**src/rtl/hamming_frame_ctrl_pkg.sv**
```systemverilog
// Shared constants and types for the 15/11 Hamming receive sequencer.
package hamming_pkg;

  localparam int N_CODE   = 15;
  localparam int K_DATA   = 11;
  localparam int SYN_W    = 4;
  localparam int ERRCNT_W = 16;
  localparam int CNT_W    = $clog2(N_CODE);

  typedef enum logic {
    TX_IDLE,
    TX_SHIFT
  } tx_state_t;

endpackage

```
**src/rtl/hamming_frame_ctrl_if.sv**
```systemverilog
// Control bundle between the frame sequencer (master) and the shift/decoder datapath (slave).
interface hamming_frame_ctrl_if;
  import hamming_pkg::*;

  logic             in_valid;
  logic             frame_sync;
  logic             in_shift;
  logic [SYN_W-1:0] syndrome;
  logic             dec_load;
  logic             corrected;
  logic             out_shift;
  logic             out_valid;
  logic             out_ready;
  logic             out_last;
  logic             busy;
  logic             overrun;
  logic             err_clr;
`ifdef ERR_CNT_EN
  logic [ERRCNT_W-1:0] err_count;
`endif

  modport master (
    input  in_valid, frame_sync, syndrome, out_ready, err_clr,
    output in_shift, dec_load, corrected, out_shift, out_valid, out_last, busy, overrun
`ifdef ERR_CNT_EN
    , output err_count
`endif
  );

  modport slave (
    output in_valid, frame_sync, syndrome, out_ready, err_clr,
    input  in_shift, dec_load, corrected, out_shift, out_valid, out_last, busy, overrun
`ifdef ERR_CNT_EN
    , input err_count
`endif
  );

endinterface

```
**src/rtl/hamming_frame_ctrl_counter.sv**
```systemverilog
// Mod-(MAX+1) up counter with synchronous load; load has priority over count.
module frame_bit_counter
  import hamming_pkg::*;
#(
  parameter int W   = CNT_W,
  parameter int MAX = N_CODE - 1
) (
  input  logic         clk,
  input  logic         reset,
  input  logic         en,
  input  logic         load,
  input  logic [W-1:0] load_val,
  output logic [W-1:0] cnt
);

  // NOTE: state registers use <= so every flop samples pre-edge values in the same step.
  always_ff @(posedge clk or negedge reset) begin
    if (!reset)      cnt <= '0;
    else if (load)   cnt <= load_val;
    else if (en)     cnt <= (cnt == W'(MAX)) ? '0 : cnt + 1'b1;
  end

endmodule

```
**src/rtl/hamming_frame_ctrl.sv**
```systemverilog
// Frame sequencer for the 15/11 Hamming RX datapath: aligns frames, loads decoder, streams data.
// Define ERR_CNT_EN to add the saturating corrected-frame counter (err_count).
module hamming_frame_ctrl
  import hamming_pkg::*;
(
  input  logic                 clk,
  input  logic                 reset,
  hamming_frame_ctrl_if.master bus
);

  logic [CNT_W-1:0] rx_cnt;
  logic [CNT_W-1:0] tx_cnt;
  logic             rx_done_q;
  logic             can_load;
  tx_state_t        state, state_nxt;

  assign bus.in_shift = bus.in_valid;

  frame_bit_counter #(.W(CNT_W), .MAX(N_CODE - 1)) u_rx_cnt (
    .clk      (clk),
    .reset    (reset),
    .en       (bus.in_valid),
    .load     (bus.in_valid & bus.frame_sync),
    .load_val (CNT_W'(1)),
    .cnt      (rx_cnt)
  );

  frame_bit_counter #(.W(CNT_W), .MAX(K_DATA - 1)) u_tx_cnt (
    .clk      (clk),
    .reset    (reset),
    .en       (bus.out_shift),
    .load     (bus.dec_load),
    .load_val ('0),
    .cnt      (tx_cnt)
  );

  // Frame complete: the 15th code bit was accepted without a fresh sync on it.
  always_ff @(posedge clk or negedge reset) begin
    if (!reset) rx_done_q <= 1'b0;
    else        rx_done_q <= bus.in_valid & ~bus.frame_sync & (rx_cnt == CNT_W'(N_CODE - 1));
  end

  always_ff @(posedge clk or negedge reset) begin
    if (!reset) state <= TX_IDLE;
    else        state <= state_nxt;
  end

  always_comb begin
    state_nxt = state;
    case (state)
      TX_IDLE:  if (bus.dec_load) state_nxt = TX_SHIFT;
      TX_SHIFT: if (!bus.dec_load && bus.out_last && bus.out_ready) state_nxt = TX_IDLE;
      default:  state_nxt = TX_IDLE;
    endcase
  end

  // NOTE: every output gets a default at the top of always_comb, so no path can infer a latch.
  always_comb begin
    bus.out_valid = (state == TX_SHIFT);
    bus.out_last  = bus.out_valid && (tx_cnt == CNT_W'(K_DATA - 1));
    can_load      = (state == TX_IDLE) || (bus.out_last && bus.out_ready);
    bus.dec_load  = rx_done_q && can_load;
    bus.corrected = bus.dec_load && (bus.syndrome != '0);
    bus.out_shift = bus.out_valid && bus.out_ready && !bus.dec_load;
    bus.busy      = (rx_cnt != '0) || (state == TX_SHIFT);
  end

  // A drop in the same cycle as err_clr keeps the flag set.
  always_ff @(posedge clk or negedge reset) begin
    if (!reset)                     bus.overrun <= 1'b0;
    else if (rx_done_q && !can_load) bus.overrun <= 1'b1;
    else if (bus.err_clr)           bus.overrun <= 1'b0;
  end

`ifdef ERR_CNT_EN
  always_ff @(posedge clk or negedge reset) begin
    if (!reset)                                   bus.err_count <= '0;
    else if (bus.err_clr)                         bus.err_count <= '0;
    else if (bus.corrected && (bus.err_count != '1)) bus.err_count <= bus.err_count + 1'b1;
  end
`endif

endmodule
```
**src/flat_wrapper.sv**
```systemverilog
// flat-port wrapper written by rule: the top's interface ports become plain ports
module hamming_frame_ctrl_flat import hamming_pkg::*;
  (clk, reset, bus_in_valid, bus_frame_sync, bus_syndrome, bus_out_ready, bus_err_clr, bus_in_shift, bus_dec_load, bus_corrected, bus_out_shift, bus_out_valid, bus_out_last, bus_busy, bus_overrun);
  hamming_frame_ctrl_if bus_i ();
  input  logic clk;
  input  logic reset;
  input wire logic [$bits(bus_i.in_valid)-1:0] bus_in_valid;
  input wire logic [$bits(bus_i.frame_sync)-1:0] bus_frame_sync;
  input wire logic [$bits(bus_i.syndrome)-1:0] bus_syndrome;
  input wire logic [$bits(bus_i.out_ready)-1:0] bus_out_ready;
  input wire logic [$bits(bus_i.err_clr)-1:0] bus_err_clr;
  output wire logic [$bits(bus_i.in_shift)-1:0] bus_in_shift;
  output wire logic [$bits(bus_i.dec_load)-1:0] bus_dec_load;
  output wire logic [$bits(bus_i.corrected)-1:0] bus_corrected;
  output wire logic [$bits(bus_i.out_shift)-1:0] bus_out_shift;
  output wire logic [$bits(bus_i.out_valid)-1:0] bus_out_valid;
  output wire logic [$bits(bus_i.out_last)-1:0] bus_out_last;
  output wire logic [$bits(bus_i.busy)-1:0] bus_busy;
  output wire logic [$bits(bus_i.overrun)-1:0] bus_overrun;
  assign bus_i.in_valid = bus_in_valid;
  assign bus_i.frame_sync = bus_frame_sync;
  assign bus_i.syndrome = bus_syndrome;
  assign bus_i.out_ready = bus_out_ready;
  assign bus_i.err_clr = bus_err_clr;
  assign bus_in_shift = bus_i.in_shift;
  assign bus_dec_load = bus_i.dec_load;
  assign bus_corrected = bus_i.corrected;
  assign bus_out_shift = bus_i.out_shift;
  assign bus_out_valid = bus_i.out_valid;
  assign bus_out_last = bus_i.out_last;
  assign bus_busy = bus_i.busy;
  assign bus_overrun = bus_i.overrun;
  hamming_frame_ctrl u_core (.clk(clk), .reset(reset), .bus(bus_i));
endmodule
```
**config.mk**
```make
export PLATFORM = ihp-sg13g2
export DESIGN_NAME = hamming_frame_ctrl_flat
export DESIGN_NICKNAME = d
export VERILOG_FILES = /design/src/rtl/hamming_frame_ctrl_pkg.sv /design/src/rtl/hamming_frame_ctrl_if.sv /design/src/rtl/hamming_frame_ctrl_counter.sv /design/src/rtl/hamming_frame_ctrl.sv /design/src/flat_wrapper.sv
export SDC_FILE = /design/constraint.sdc
export NUM_CORES = 1
export LEC_CHECK = 0
export ABC_CLOCK_PERIOD_IN_PS = 1000
export BUFFER_PORTS_ARGS = -buffer_cell sg13g2_buf_4
export CELL_PAD_IN_SITES_DETAIL_PLACEMENT = 0
export CELL_PAD_IN_SITES_GLOBAL_PLACEMENT = 2
export CORE_AREA = 18 18 81 84
export CTS_CLUSTER_SIZE = 5
export DETAILED_ROUTE_END_ITERATION = 8
export DIE_AREA = 0 0 99 102
export PLACE_DENSITY_LB_ADDON = 0.1
export REMOVE_ABC_BUFFERS = 1
export SLEW_MARGIN = 20
export SYNTH_ARGS = -nofsm -noshare
export SYNTH_HDL_FRONTEND = slang
export SYNTH_SLANG_ARGS = --single-unit
```
**constraint.sdc**
```tcl
create_clock -name clk -period 1 [get_ports clk]
set_input_delay 0.05 -clock clk [delete_from_list [all_inputs] [get_ports clk]]
set_output_delay 0.05 -clock clk [all_outputs]
set_load 0.02 [all_outputs]
```
==> insert_results.sql, run 1 <==
INSERT INTO impl_metrics (metric_group, metric, value, unit) VALUES
('run_status', 'outcome', 'complete, no violations', ''),
('global_routing', 'grt_overflow', '0', ''),
('critical_path', 'max_stage_delay', '200', 'ps'),
('die', 'die_area', '0.01010', 'mm²'),
('logic_synthesis', 'synth_cell_types', '23', ''),
('placement', 'place_inst', '100', ''),
('timing', 'finalHoldViolCount', '0', ''),
('critical_path', 'worst-endpoint-required', '950', 'ps'),
('die', 'core', '0.004010', 'mm²'),
('timing', 'min_period', '942.3', 'ps'),
('critical_path', 'arrival_time_reported_for_the_critical_path_endpoint', '890', 'ps'),
('critical_path', 'crit_chain', 'nor2b_2 -> nand3_1 -> a21oi_1 -> buf_4', ''),
('placement', 'placement.cell_area', '0.001468', 'mm²'),
('timing', 'grt_setup_unrepaired', 'yes', ''),
('clock_tree', 'worstSkewPairLatency', '170', 'ps'),
('logic_synthesis', 'synth_top_cell_area_share', '44.93', '%'),
('timing', 'post-route-worst-setup-slack', '57.70', 'ps'),
('drt', 'post_drt_wl_per_cell', '22.04', 'µm'),
('drt', 'total_drc_errors_in_the_routed_layout', '0', ''),
('layout', 'layout-drive-gt1-share', '24.78', '%'),
('global_routing', 'groute.usage.overall', '3.494', '%'),
('timing', 'setup_viol_count_final', '0', ''),
('critical_path', 'setup.worst_path.start_class', 'flop', ''),
('job', 'cap_violations', '0', ''),
('logic_synthesis', 'synthesis.yosys.warnings', '1', ''),
('critical_path', 'critical_path.top_delay_family', 'simple AND/OR/NAND/NOR gates', ''),
('drt', 'detailroute.wirelength.metal4', '11', 'µm'),
('die', 'initial_utilization', '29.91', '%'),
('global_routing', 'grt_pass1_wl', '3.938', 'mm'),
('die', 'tap-cell-count', '0', ''),
('die', 'die_h', '102', 'µm'),
('die', 'row_count', '17', ''),
('logic_synthesis', 'synth.avg_cell_area', '14.99', 'µm²'),
('placement', 'place_ws', '92.51', 'ps'),
('layout', 'antenna-diode-count', '0', ''),
('timing', 'max_fanout_violation_count', '0', ''),
('logic_synthesis', 'synth_seq_area_share', '44.93', '%'),
('layout', 'nFillCells', '269', ''),
('logic_synthesis', 'synth_cells', '80', ''),
('drt', 'num_vias', '660', ''),
('critical_path', 'endpoint_kind', 'primary output', ''),
('drt', 'count_of_nets_left_with_antenna_violations_after_detail_routing', '0', ''),
('drt', 'detail_route.first_pass.iterations', '4', ''),
('hold_path', 'worst_hold_class', 'in -> async', ''),
('timing', 'max-slew-margin-rel', '90.00', '%'),
('die', 'design.portCount', '18', ''),
('layout', 'design_area', '0.001608', 'mm²'),
('clock_tree', 'clock_sink_count', '11', ''),
('placement', 'numPortBuffers', '17', ''),
('timing', 'timing.clock.skew', '6.784', 'ps'),
('timing', 'report.final.slew_viol_count', '0', ''),
('die', 'chipWidth', '99', 'µm'),
('power', 'ir_worst_vdd', '5.733', 'mV'),
('clock_tree', 'number_of_cts_inserted_buffers', '3', ''),
('layout', 'post-route-util', '40.09', '%'),
('drt', 'drt_wl_total', '2.490', 'mm'),
('power', 'power.leakage', '155.7', 'nW'),
('placement', 'dp_hpwl', '1.839', 'mm'),
('clock_tree', 'library_cell_used_as_clock_root_buffer', 'sg13g2_buf_2', ''),
('drt', 'wirelength_metal2', '1.476', 'mm'),
('critical_path', 'crit_slowest_cell', 'sg13g2_dfrbpq_1', ''),
('global_routing', 'largest_net_degree_at_the_start_of_global_routing', '9', ''),
('timing', 'part_of_the_cycle_the_worst_path_needs', '94.23', '%'),
('clock_tree', 'cts_tree', 'built', ''),
('global_routing', 'vias_in_the_first_global_route', '618', ''),
('clock_tree', 'cts_hold_repair.buffers', '0', ''),
('layout', 'final_cells', '113', ''),
('clock_tree', 'path_clk_slew', '70', 'ps'),
('global_routing', 'antenna_found_initial', '0', ''),
('drt', 'route.metal3.wl', '1.002', 'mm'),
('drt', 'vias_per_cell', '5.841', '');
worst reg2reg max path, stage delays in order (launching register included):
cell and delay (ps):
sg13g2_dfrbpq_1 200, sg13g2_nor2b_2 140, sg13g2_nand3_1 160, sg13g2_buf_1 110
sg13g2_buf_1 80, sg13g2_a21o_1 110
stage by stage:
stage | TNS (ps) | hold WS [ps]
3_5_place_dp | 0 | 235.9
2_1_floorplan | 0 | 100.0
6_report | 0 | 62.08
3_3_place_gp | 0 | 239.8
4_1_cts | 0 | 55.81
5_1_grt | -123.6 | 34.43
flip-flops by register name, indices dropped and copies added, names as in the netlist:
register,cells
u_core.u_rx_cnt.cnt,4
u_core.u_tx_cnt.cnt,4
u_core.bus.out_valid,1
u_core.bus.overrun,1
u_core.rx_done_q,1
logic make-up (layout without fill, tap and decap cells):
family / count (synthesis) / after routing / share of synthesized area [%]
muxes: 1 / 1 / 1.513
AOI/OAI and AO/OA: 22 / 22 / 18.60
DFF: 11 / 11 / 44.93
and+or+nand+nor: 37 / 37 / 30.56
buffers and inverters: 9 / 42 / 4.388
final timing paths:
kind,start,end,depth (start not counted)
min reg2reg,u_core.u_tx_cnt.cnt[0]$_DFFE_PN0P_,u_core.u_tx_cnt.cnt[0]$_DFFE_PN0P_,2
max reg2reg,u_core.u_tx_cnt.cnt[3]$_DFFE_PN0P_,u_core.bus.out_valid$_DFF_PN0_,5
min in group clk,bus_err_clr,u_core.bus.overrun$_DFFE_PN0P_,3
max,u_core.u_tx_cnt.cnt[3]$_DFFE_PN0P_,bus_corrected,4
max in group asynchronous,reset,u_core.u_rx_cnt.cnt[1]$_DFFE_PN0P_,2
min,reset,u_core.u_tx_cnt.cnt[2]$_DFFE_PN0P_,1
cell usage after synthesis:
cell type	number
sg13g2_dfrbpq_1	11
sg13g2_o21ai_1	8
sg13g2_a21oi_1	7
sg13g2_inv_1	7
sg13g2_and2_1	6
sg13g2_a21o_1	4
sg13g2_nand3_1	4
sg13g2_nor2b_1	4
sg13g2_nand2_1	3
sg13g2_nand4_1	3
sg13g2_nor4_1	3
sg13g2_a22oi_1	2
sg13g2_and4_1	2
sg13g2_buf_1	2
sg13g2_nand2b_1	2
sg13g2_nand3b_1	2
sg13g2_nor2_1	2
sg13g2_nor2b_2	2
sg13g2_or2_1	2
sg13g2_a221oi_1	1
sg13g2_mux2_1	1
sg13g2_nor3_1	1
sg13g2_or3_1	1
metal layers:
metal   part of all wire [%]  global-route usage (%)
Metal2                    59                   10.25
Metal3                    40                   4.348
Metal4                  0.44                       0
Metal5                     0                       0
final cells by class:
class	count	area [µm²]	area share, %
flip-flops and latches	11	544.3	33.86
multi-input cells	60	624.2	38.83
clock buffers	3	27.22	1.693
clock inverters	1	5.443	0.3386
inverters	7	38.10	2.370
repair buffers	31	368.3	22.91
cell usage in the layout, fill, tap and decap left out, types with 2 or more instances in the layout:
master	count
sg13g2_buf_4	15
sg13g2_buf_1	13
sg13g2_inv_1	8
sg13g2_o21ai_1	8
sg13g2_dfrbpq_1	8
sg13g2_and2_1	6
sg13g2_a21oi_1	6
sg13g2_a21o_1	4
sg13g2_nor2b_1	4
sg13g2_nand3_1	4
sg13g2_buf_2	4
sg13g2_nand4_1	3
sg13g2_nand2_1	3
sg13g2_dfrbpq_2	3
sg13g2_nand3b_1	2
sg13g2_nor2_1	2
sg13g2_a22oi_1	2
sg13g2_or2_1	2
sg13g2_and4_1	2
sg13g2_nor4_1	2
sg13g2_nor2b_2	2
sg13g2_nand2b_1	2
sg13g2_buf_8	2
where the power goes:
| group | switching, mW | total, mW | internal, mW |
|---|---|---|---|
| logic | 0.0475 | 0.107 | 0.0599 |
| registers | 0.0231 | 0.629 | 0.606 |
| clock network | 0.0917 | 0.155 | 0.0630 |
repair_timing:
item | 4_1_cts | 5_1_grt
pin swaps | 1 | 3
gates resized for setup | 1 | 7
setup buffers | 3 | 6
setup endpoints to repair | 2 | 5
Power figures use the tool's default switching activity.
==> inputs of run 2 (changes only) <==
--- a/config.mk
+++ b/config.mk
@@ -15,6 +15,7 @@
 export DIE_AREA = 0 0 99 102
 export PLACE_DENSITY_LB_ADDON = 0.1
 export REMOVE_ABC_BUFFERS = 1
+export SETUP_SLACK_MARGIN = 0.15
 export SLEW_MARGIN = 20
 export SYNTH_ARGS = -nofsm -noshare
 export SYNTH_HDL_FRONTEND = slang
==> insert_results.sql, run 2 (synthesis results as in run 1) <==
INSERT INTO impl_metrics (metric_group, metric, value, unit) VALUES
('power', 'power.leakage', '153.5', 'nW'),
('die', 'tap-cell-count', '0', ''),
('layout', 'post-route-util', '41.95', '%'),
('timing', 'part_of_the_cycle_the_worst_path_needs', '92.83', '%'),
('layout', 'layout_top_registers', 'u_core.u_rx_cnt.cnt: 4 flops, u_core.u_tx_cnt.cnt: 4 flops', ''),
('clock_tree', 'clock_sink_count', '11', ''),
('die', 'die_h', '102', 'µm'),
('global_routing', 'grt_pass1_wl', '4.046', 'mm'),
('clock_tree', 'library_cell_used_as_clock_root_buffer', 'sg13g2_buf_2', ''),
('timing', 'max_slew.worst_pin.slew', '248.8', 'ps'),
('clock_tree', 'clockBufferDepth', '2', ''),
('die', 'design.portCount', '18', ''),
('critical_path', 'setup.worst_path.start_class', 'flop', ''),
('timing', 'timing.clock.skew', '6.637', 'ps'),
('layout', 'layout-area-overhead-vs-synth', '40.24', '%'),
('global_routing', 'vias_in_the_first_global_route', '640', ''),
('power', 'fin_total_pwr', '0.9040', 'mW'),
('layout', 'antenna-diode-count', '0', ''),
('critical_path', 'worst_setup_path_startpoint', 'u_core.u_tx_cnt.cnt[1]$_DFFE_PN0P_', ''),
('die', 'core', '0.004010', 'mm²'),
('placement', 'dp_hpwl', '1.839', 'mm'),
('die', 'row_count', '17', ''),
('global_routing', 'groute.usage.overall', '3.577', '%'),
('power', 'power.density', '537.4', 'mW/mm²'),
('critical_path', 'arrival_time_reported_for_the_critical_path_endpoint', '880', 'ps'),
('timing', 'fin_tns_setup', '0', 'ps'),
('clock_tree', 'htree_num_levels', '1', ''),
('run_status', 'outcome', 'complete, no violations', ''),
('clock_tree', 'worstSkewPairLatency', '170', 'ps'),
('layout', 'most_common_cell_after_layout_fill_and_taps_aside', 'sg13g2_buf_4', ''),
('critical_path', 'endpoint_kind', 'primary output', ''),
('critical_path', 'crit_slowest_cell', 'sg13g2_dfrbpq_2', ''),
('timing', 'max-slew-margin-rel', '90.08', '%'),
('global_routing', 'antenna_found_initial', '0', ''),
('critical_path', 'critPathKind', 'reg -> out', ''),
('critical_path', 'reg2reg_depth', '5', ''),
('critical_path', 'reg2reg_from', 'u_core.u_tx_cnt.cnt[1]$_DFFE_PN0P_', ''),
('drt', 'post_drt_wl_per_cell', '21.45', 'µm'),
('placement', 'finalWeightedCongestion', '0.4651', ''),
('drt', 'drt_wl_total', '2.510', 'mm'),
('critical_path', 'crit_chain', 'nor2b_2 -> nand3_1 -> a21oi_1 -> buf_4', ''),
('layout', 'layout.cells.most_common_list', '14 x sg13g2_buf_4, 12 x sg13g2_buf_1, 8 x sg13g2_inv_1, 8 x sg13g2_o21ai_1, 8 x sg13g2_buf_2', ''),
('timing', 'max_fanout_violation_count', '0', ''),
('global_routing', 'grt_overflow', '0', ''),
('critical_path', 'critical_path.endpoint', 'bus_corrected', ''),
('timing', 'fin_hold_ws', '61.26', 'ps'),
('drt', 'total_drc_errors_in_the_routed_layout', '0', ''),
('drt', 'vias_per_cell', '5.795', ''),
('timing', 'clock.fmax', '1077', 'MHz'),
('timing', 'min_period', '928.3', 'ps'),
('layout', 'final_net_count', '128', ''),
('timing', 'report.final.slew_viol_count', '0', ''),
('critical_path', 'worst-path-max-fanout', '3', ''),
('critical_path', 'worst-r2r-setup-slack', '130', 'ps'),
('job', 'cap_violations', '0', ''),
('clock_tree', 'path_clk_slew', '70', 'ps'),
('critical_path', 'worst-endpoint-required', '950', 'ps'),
('timing', 'finalHoldViolCount', '0', ''),
('layout', 'layout-drive-gt1-share', '32.48', '%'),
('clock_tree', 'number_of_cts_inserted_buffers', '3', ''),
('layout', 'multi_input_logic_area', '631.4', 'µm²'),
('drt', 'num_vias', '678', ''),
('layout', 'register_area', '549.8', 'µm²'),
('die', 'die_area', '0.01010', 'mm²'),
('hold_path', 'worst_hold_class', 'in -> async', ''),
('placement', 'numPortBuffers', '17', ''),
('critical_path', 'max_stage_delay', '200', 'ps'),
('critical_path', 'r2r-end', 'u_core.bus.overrun$_DFFE_PN0P_', ''),
('die', 'chipWidth', '99', 'µm'),
('clock_tree', 'cts_tree', 'built', ''),
('die', 'initial_utilization', '29.91', '%'),
('layout', 'nFillCells', '259', ''),
('drt', 'detail_route.first_pass.iterations', '4', ''),
('global_routing', 'largest_net_degree_at_the_start_of_global_routing', '9', ''),
('timing', 'setup_viol_count_final', '0', ''),
('power', 'ir_worst_vdd', '4.546', 'mV'),
('drt', 'drt_first_iter_violations', '40', ''),
('timing', 'grt_setup_unrepaired', 'yes', ''),
('drt', 'count_of_nets_left_with_antenna_violations_after_detail_routing', '0', '');
-- run 2: cell types whose count changed in the layout (fill, tap and decap cells not counted), sizes merged --
cell	before	now
buf	34	38
-- run 2: report_power, final --
part / internal (mW) / switching, mW / total [mW]
combinational: 0.0668 / 0.0486 / 0.115
sequential: 0.609 / 0.0227 / 0.632
clock: 0.0631 / 0.0933 / 0.156
total: 0.739 / 0.165 / 0.904
-- run 2: cell type report --
cell class,instances,area share (%)
multi-input cells,60,37.54
flip-flops and latches,11,32.69
clock buffers,3,1.618
inverters,7,2.265
repair buffers,35,25.57
clock inverters,1,0.3236
-- run 2: metal layers --
layer   vias to the layer above  wire length, µm  GRT usage [%]
Metal1                      368                -              -
Metal2                      296             1432          10.48
Metal3                       14             1023          4.459
Metal4                        0               54              0
Metal5                        -                0              0
-- run 2: critical path, delay by kind of cell (launching register included) --
| kind | cells | cell delay (ps) |
|---|---|---|
| AOI/OAI and AO/OA | 1 | 120 |
| and+or+nand+nor | 2 | 270 |
| DFF | 1 | 200 |
| buffers and inverters | 1 | 120 |
-- run 2: per-stage QoR --
stage | cell area (µm²) | cells | setup slack [ps]
after floorplan | 1185 | 78 | 182.5
after global placement | 1468 | 100 | 122.2
after detailed placement | 1468 | 100 | 92.51
after CTS | 1586 | 112 | 68.70
after global routing | 1682 | 117 | -31.37
final | 1682 | 117 | 71.70
-- run 2: how the worst min path moves through the flow --
stage                 startpoint                                 end  slack [ps]  cells past startpoint
global placement           reset      u_core.bus.overrun$_DFFE_PN0P_         240                      1
global route               reset  u_core.u_tx_cnt.cnt[2]$_DFFE_PN0P_          30                      1
floorplan           bus_in_valid                        bus_in_shift         100                      0
finish                     reset  u_core.u_tx_cnt.cnt[2]$_DFFE_PN0P_          60                      1
CTS                        reset  u_core.u_tx_cnt.cnt[2]$_DFFE_PN0P_          60                      1
detailed placement         reset      u_core.bus.overrun$_DFFE_PN0P_         240                      1
-- run 2: what timing repair did --
item	4_1_cts	5_1_grt
hold buffers	0	0
pin swaps	3	4
setup endpoints to repair	7	8
setup buffers	8	5
resized for setup	6	13
